`config.mk`:
```
export PLATFORM = asap7
export DESIGN_NAME = polar_frame_error_counter
export DESIGN_NICKNAME = d
export VERILOG_FILES = /design/src/rtl/polar_frame_error_counter.sv
export SDC_FILE = /design/constraint.sdc
export NUM_CORES = 1
export LEC_CHECK = 0
export BUFFER_PORTS_ARGS = -buffer_cell BUFx2_ASAP7_75t_R
export CORE_ASPECT_RATIO = 1.1
export CORE_MARGIN = 1
export CORE_UTILIZATION = 60
export CORNER = TC
export CTS_BUF_LIST = BUFx4_ASAP7_75t_R BUFx8_ASAP7_75t_R
export DETAILED_ROUTE_END_ITERATION = 10
export PLACE_DENSITY = 0.85
export SLEW_MARGIN = 25
export SYNTH_ARGS = -nofsm -noshare
export SYNTH_HDL_FRONTEND = slang
export SYNTH_SLANG_ARGS = --single-unit
```
`constraint.sdc`:
```
# times in ps, capacitances in fF
create_clock -name clk -period 1386 [get_ports clk]
set_input_delay 277.2 -clock clk [delete_from_list [all_inputs] [get_ports clk]]
set_output_delay 277.2 -clock clk [all_outputs]
set_load 0.5 [all_outputs]
```
`src/rtl/polar_frame_error_counter.sv`:
```
`default_nettype none
// +----------------------------------------------------------------------------+
// | polar_frame_error_counter: FIFO-backed tx/rx frame comparator with         |
// | saturating frame, bit-error and frame-error counters.                      |
// | Rev 1.0                                                                    |
// +----------------------------------------------------------------------------+
module polar_frame_error_counter #(
  parameter int N     = 32,
  parameter int DEPTH = 4,
  parameter int CNT_W = 32
) (
  input  logic                       clk,
  input  logic                       rst,
  input  logic                       tx_valid,
  output logic                       tx_ready,
  input  logic [N-1:0]               tx_bits,
  input  logic                       rx_valid,
  input  logic [N-1:0]               rx_bits,
  input  logic                       clear,
  output logic                       result_valid,
  output logic [$clog2(N+1)-1:0]     frame_bit_err,
  output logic [CNT_W-1:0]           frames,
  output logic [CNT_W-1:0]           bit_errors,
  output logic [CNT_W-1:0]           frame_errors,
  output logic [$clog2(DEPTH+1)-1:0] fill,
  output logic                       overflow,
  output logic                       underflow
);

  localparam int c_PTR_W  = $clog2(DEPTH);
  localparam int c_ERR_W  = $clog2(N + 1);
  localparam int c_FILL_W = $clog2(DEPTH + 1);
  localparam int c_SUM_W  = ((CNT_W > c_ERR_W) ? CNT_W : c_ERR_W) + 1;
  localparam logic [CNT_W-1:0] c_CNT_MAX = '1;

  logic [N-1:0]       r_mem [DEPTH];
  logic [c_PTR_W-1:0] r_wr_ptr;
  logic [c_PTR_W-1:0] r_rd_ptr;
  logic [N-1:0]       r_diff;
  logic               r_v1;

  logic               w_flush;
  logic               w_empty;
  logic               w_push;
  logic               w_pop;
  logic [c_ERR_W-1:0] w_err;
  logic [c_SUM_W-1:0] w_bit_sum;
  logic [CNT_W-1:0]   w_frames_nxt;
  logic [CNT_W-1:0]   w_bit_nxt;
  logic [CNT_W-1:0]   w_ferr_nxt;

  assign w_flush  = rst | clear;
  assign tx_ready = (fill != c_FILL_W'(DEPTH));
  assign w_empty  = (fill == '0);
  // Full/empty are judged on registered fill only, so a same-cycle pop never frees a slot for a push.
  assign w_push   = tx_valid & tx_ready & ~w_flush;
  assign w_pop    = rx_valid & ~w_empty & ~w_flush;

  always_comb begin
    w_err = '0;
    for (int i = 0; i < N; i++) begin
      w_err = w_err + c_ERR_W'(r_diff[i]);
    end
  end

  assign w_bit_sum    = c_SUM_W'(bit_errors) + c_SUM_W'(w_err);
  assign w_bit_nxt    = (w_bit_sum > c_SUM_W'(c_CNT_MAX)) ? c_CNT_MAX : w_bit_sum[CNT_W-1:0];
  assign w_frames_nxt = (frames == c_CNT_MAX) ? frames : frames + CNT_W'(1);
  assign w_ferr_nxt   = ((w_err == '0) || (frame_errors == c_CNT_MAX)) ?
                        frame_errors : frame_errors + CNT_W'(1);

  always_ff @(posedge clk) begin
    if (w_push) begin
      r_mem[r_wr_ptr] <= tx_bits;
    end
  end

  always_ff @(posedge clk) begin
    if (w_flush) begin
      r_wr_ptr      <= '0;
      r_rd_ptr      <= '0;
      fill          <= '0;
      r_diff        <= '0;
      r_v1          <= 1'b0;
      result_valid  <= 1'b0;
      frame_bit_err <= '0;
      frames        <= '0;
      bit_errors    <= '0;
      frame_errors  <= '0;
      overflow      <= 1'b0;
      underflow     <= 1'b0;
    end else begin
      if (w_push) begin
        r_wr_ptr <= r_wr_ptr + c_PTR_W'(1);
      end
      if (w_pop) begin
        r_rd_ptr <= r_rd_ptr + c_PTR_W'(1);
        r_diff   <= r_mem[r_rd_ptr] ^ rx_bits;
      end
      if (w_push && !w_pop) begin
        fill <= fill + c_FILL_W'(1);
      end else if (!w_push && w_pop) begin
        fill <= fill - c_FILL_W'(1);
      end
      if (tx_valid && !tx_ready) begin
        overflow <= 1'b1;
      end
      if (rx_valid && w_empty) begin
        underflow <= 1'b1;
      end
      r_v1         <= w_pop;
      result_valid <= r_v1;
      if (r_v1) begin
        frame_bit_err <= w_err;
        frames        <= w_frames_nxt;
        bit_errors    <= w_bit_nxt;
        frame_errors  <= w_ferr_nxt;
      end
    end
  end

endmodule
`default_nettype wire

```
==> metrics <==
Port Buf Inserts=177; first-pass GRT wire length=5.51 mm; Syn Nets=1628; Syn. warnings=1; Pleak=209 nW; CP max-delay cell=FAx1; Crit Path Max Fanout=18; largest net degree at the start of global routing=141; Die Width=19.2 um; Worst EP arrival=1214 ps; clock-pin slew on the worst setup and hold paths=15 ps; worst hold endpoint=frame_errors[29]; hold_ws=57.8 ps; hold_buf cts=0; M4 wire length=352 um; Slew HR=26.1%; WHS Path Cells=1; Final Hold Fails=0; CTS tree=built; initial core utilization=61.0%; share of post-route cells with drive strength above 1=29.6%; Compound-Gate Fraction of Synth Area=18.3%; Setup Slack @ Placement=247 ps; CTS H-Tree Depth=2; post-route ant nets=0; # rows=69; Post-Syn Instances=1531; Post-CTS Setup Bufs=0; hold crit path type=flop to flop; register area=80.2 um^2; max-slew violation count=0; post-CTS resize count=0; Reg2Reg Depth=23; reg2reg start=r_diff[1]; post-DP HPWL=2.38 mm; RSZ-0062 raised after global routing=false; Adder-Cell Fraction of Synth Area=3.08%; vias in the first global route=11800; fraction of the mapped netlist area in simple logic gates=22.4%; DR vias/cell=6.91; total gr overflow=0; # DRC=0; per-cell routed wire length=1.86 um; Syn Std Cell Area=194 um^2; Distinct cells, synth=36; insertion delay to the later sink of the worst-skew pair=93 ps; antenna diode count=0; Syn Area/Cell=0.127 um^2; top cells by area, synth=DFFHQNx1 41%, AO21x1 9.2%, NOR2x1 8.1%, INVx1 5.0%, OA211x2 5.0%; crit-path most repeated cell=FAx1; Syn-to-layout area delta=11.7%; Root Driver=BUFx4; most common cell in the netlist=DFFHQNx1; Final nets=1774; Multi-input gate area=98.2 um^2; drt first-iter violations=279; M2 Routed Length=1.29 mm; flop2flop setup slack=250 ps; Total Routing Usage GR=10.2%; final core occ=68.1%; dpl cells=1771; crit path time final=1136 ps; Worst Path Required=1464 ps; Final WS setup=250 ps; reg2reg end=bit_errors[13]; DIE HEIGHT=20.9 um; clock sink total=275; Setup TNS=0 ps; PD cells=2580 nW/um^2; Worst Skew=7.37 ps; #FFs+latches synth=275; cell taking the most area after synthesis=DFFHQNx1; type of element capturing the critical path=flop; total number of vias=12700; setup violators final=0; ordered cell list for the critical path=INVx1, FAx1, FAx1, INVx1, FAx1, INVx1, FAx1, INVx1, FAx1, INVx1, FAx1, AND2x2, FAx1, FAx1, FAx1, FAx1, INVx1, OR3x1, AO221x1, AO21x1, NOR3x1, OR4x1, AND3x1; CP Class=flop to flop; Slew @ Worst Pin=236 ps; area share of the largest cell type after synthesis=41.3%; worst min-delay path startpoint=frame_errors[29]; Pre-antenna DRT Iters=4; full die area=400 um^2; Max Root-Sink Buffers=3; achievable frequency=880 MHz; run status=completed; fin crit share=82.0%; most instantiated cells after synthesis=275 x DFFHQNx1, 223 x INVx1, 204 x AO21x1; xor/xnor share of the synthesized area=6.74%; gpl congestion=0.561; M3 wire length=1.67 mm; CP Launch Type=flop; sequential share of the synthesized area=41.3%; largest family of logic cells by synthesized area=simple AND/OR/NAND/NOR gates; Num CTS Buffers=34; Max Cap Viol=0; peak supply drop=0.000897 V; Most used DFF post-synth=DFFHQNx1; Async SR Flop Fraction=0%; CP max stage delay=95 ps; final wirelength=3.42 mm; CORE AREA=319 um^2; I/O pins=178; non-filler cells, final=1834; fill count=1625
==> layer usage <==
metal	part of all wire, %	track usage, %
M2	38	23.3
M3	49	20.9
M4	10	3.30
M5	3.0	2.18
M6	0	0
M7	0	0
==> registers in the layout, indices dropped and copies added (netlist names), 3 cells and up, named ones only <==
signal / count
r_mem: 128
fill: 3
bit_errors: 32
frame_bit_err: 6
r_diff: 32
frames: 32
frame_errors: 32
==> worst max-delay path, delay by kind of cell (launching register included) <==
| kind | cells | cell delay [ps] |
|---|---|---|
| adder cells (fa/ha/maj) | 10 | 621 |
| AND/OR/NAND/NOR | 5 | 209 |
| AO/OA/AOI/OAI | 2 | 101 |
| flip-flops | 1 | 56 |
| buffers and inverters | 6 | 127 |
==> cell usage in the layout, fill, tap and decap left out, types with 4 or more instances in the layout <==
| cell type | n |
|---|---|
| XNOR2x1 | 7 |
| OA211x2 | 83 |
| INVx1 | 223 |
| FAx1 | 28 |
| BUFx16f | 6 |
| NOR3x1 | 5 |
| AO21x1 | 204 |
| AOI21x1 | 5 |
| BUFx4 | 15 |
| NAND2x1 | 91 |
| AND4x1 | 4 |
| OR5x1 | 6 |
| AND3x1 | 42 |
| BUFx8 | 38 |
| OAI21x1 | 31 |
| NOR2x1 | 179 |
| OR2x2 | 23 |
| OR3x1 | 55 |
| XNOR2x2 | 37 |
| OR4x1 | 35 |
| BUFx3 | 6 |
| BUFx2 | 177 |
| DFFHQNx1 | 274 |
| OA21x2 | 22 |
| AND2x2 | 42 |
| XOR2x2 | 37 |
==> stage by stage <==
step	area (um^2)	power [W]
floorplan	194	0.000365
global placement	206	0.000375
detailed placement	206	0.000376
CTS	214	0.000562
global route	217	0.000576
finish	217	0.000561
==> kinds of logic after synthesis <==
kind of cell / after synthesis
simple gates: 484
compound gates: 354
buf+inv: 307
flops: 275
xor+xnor: 81
fa+ha+maj: 30
==> how the worst max path moves through the flow <==
| stage | from | endpoint | slack, ps |
|---|---|---|---|
| global route | r_diff[1] | bit_errors[13] | 187 |
| floorplan | r_diff[1] | bit_errors[30] | 370 |
| detailed placement | r_diff[1] | bit_errors[13] | 247 |
| global placement | r_diff[1] | bit_errors[13] | 271 |
| CTS | r_diff[1] | bit_errors[13] | 247 |
| finish | r_diff[1] | bit_errors[13] | 250 |
==> layout make-up <==
class | instances | share of cell area (%)
clock buffers | 53 | 3.77
repair buffers | 193 | 7.61
multi-input cells | 949 | 45.2
flip-flops and latches | 275 | 37.0
clock inverters | 2 | 0.0605
well taps | 138 | 1.85
inverters | 224 | 4.52
==> power breakdown <==
part	switching [W]	internal (W)
Clock	0.0000798	0.000112
Combinational	0.0000348	0.0000508
Sequential	0.0000156	0.000268
(Power assumes the default switching activity.)
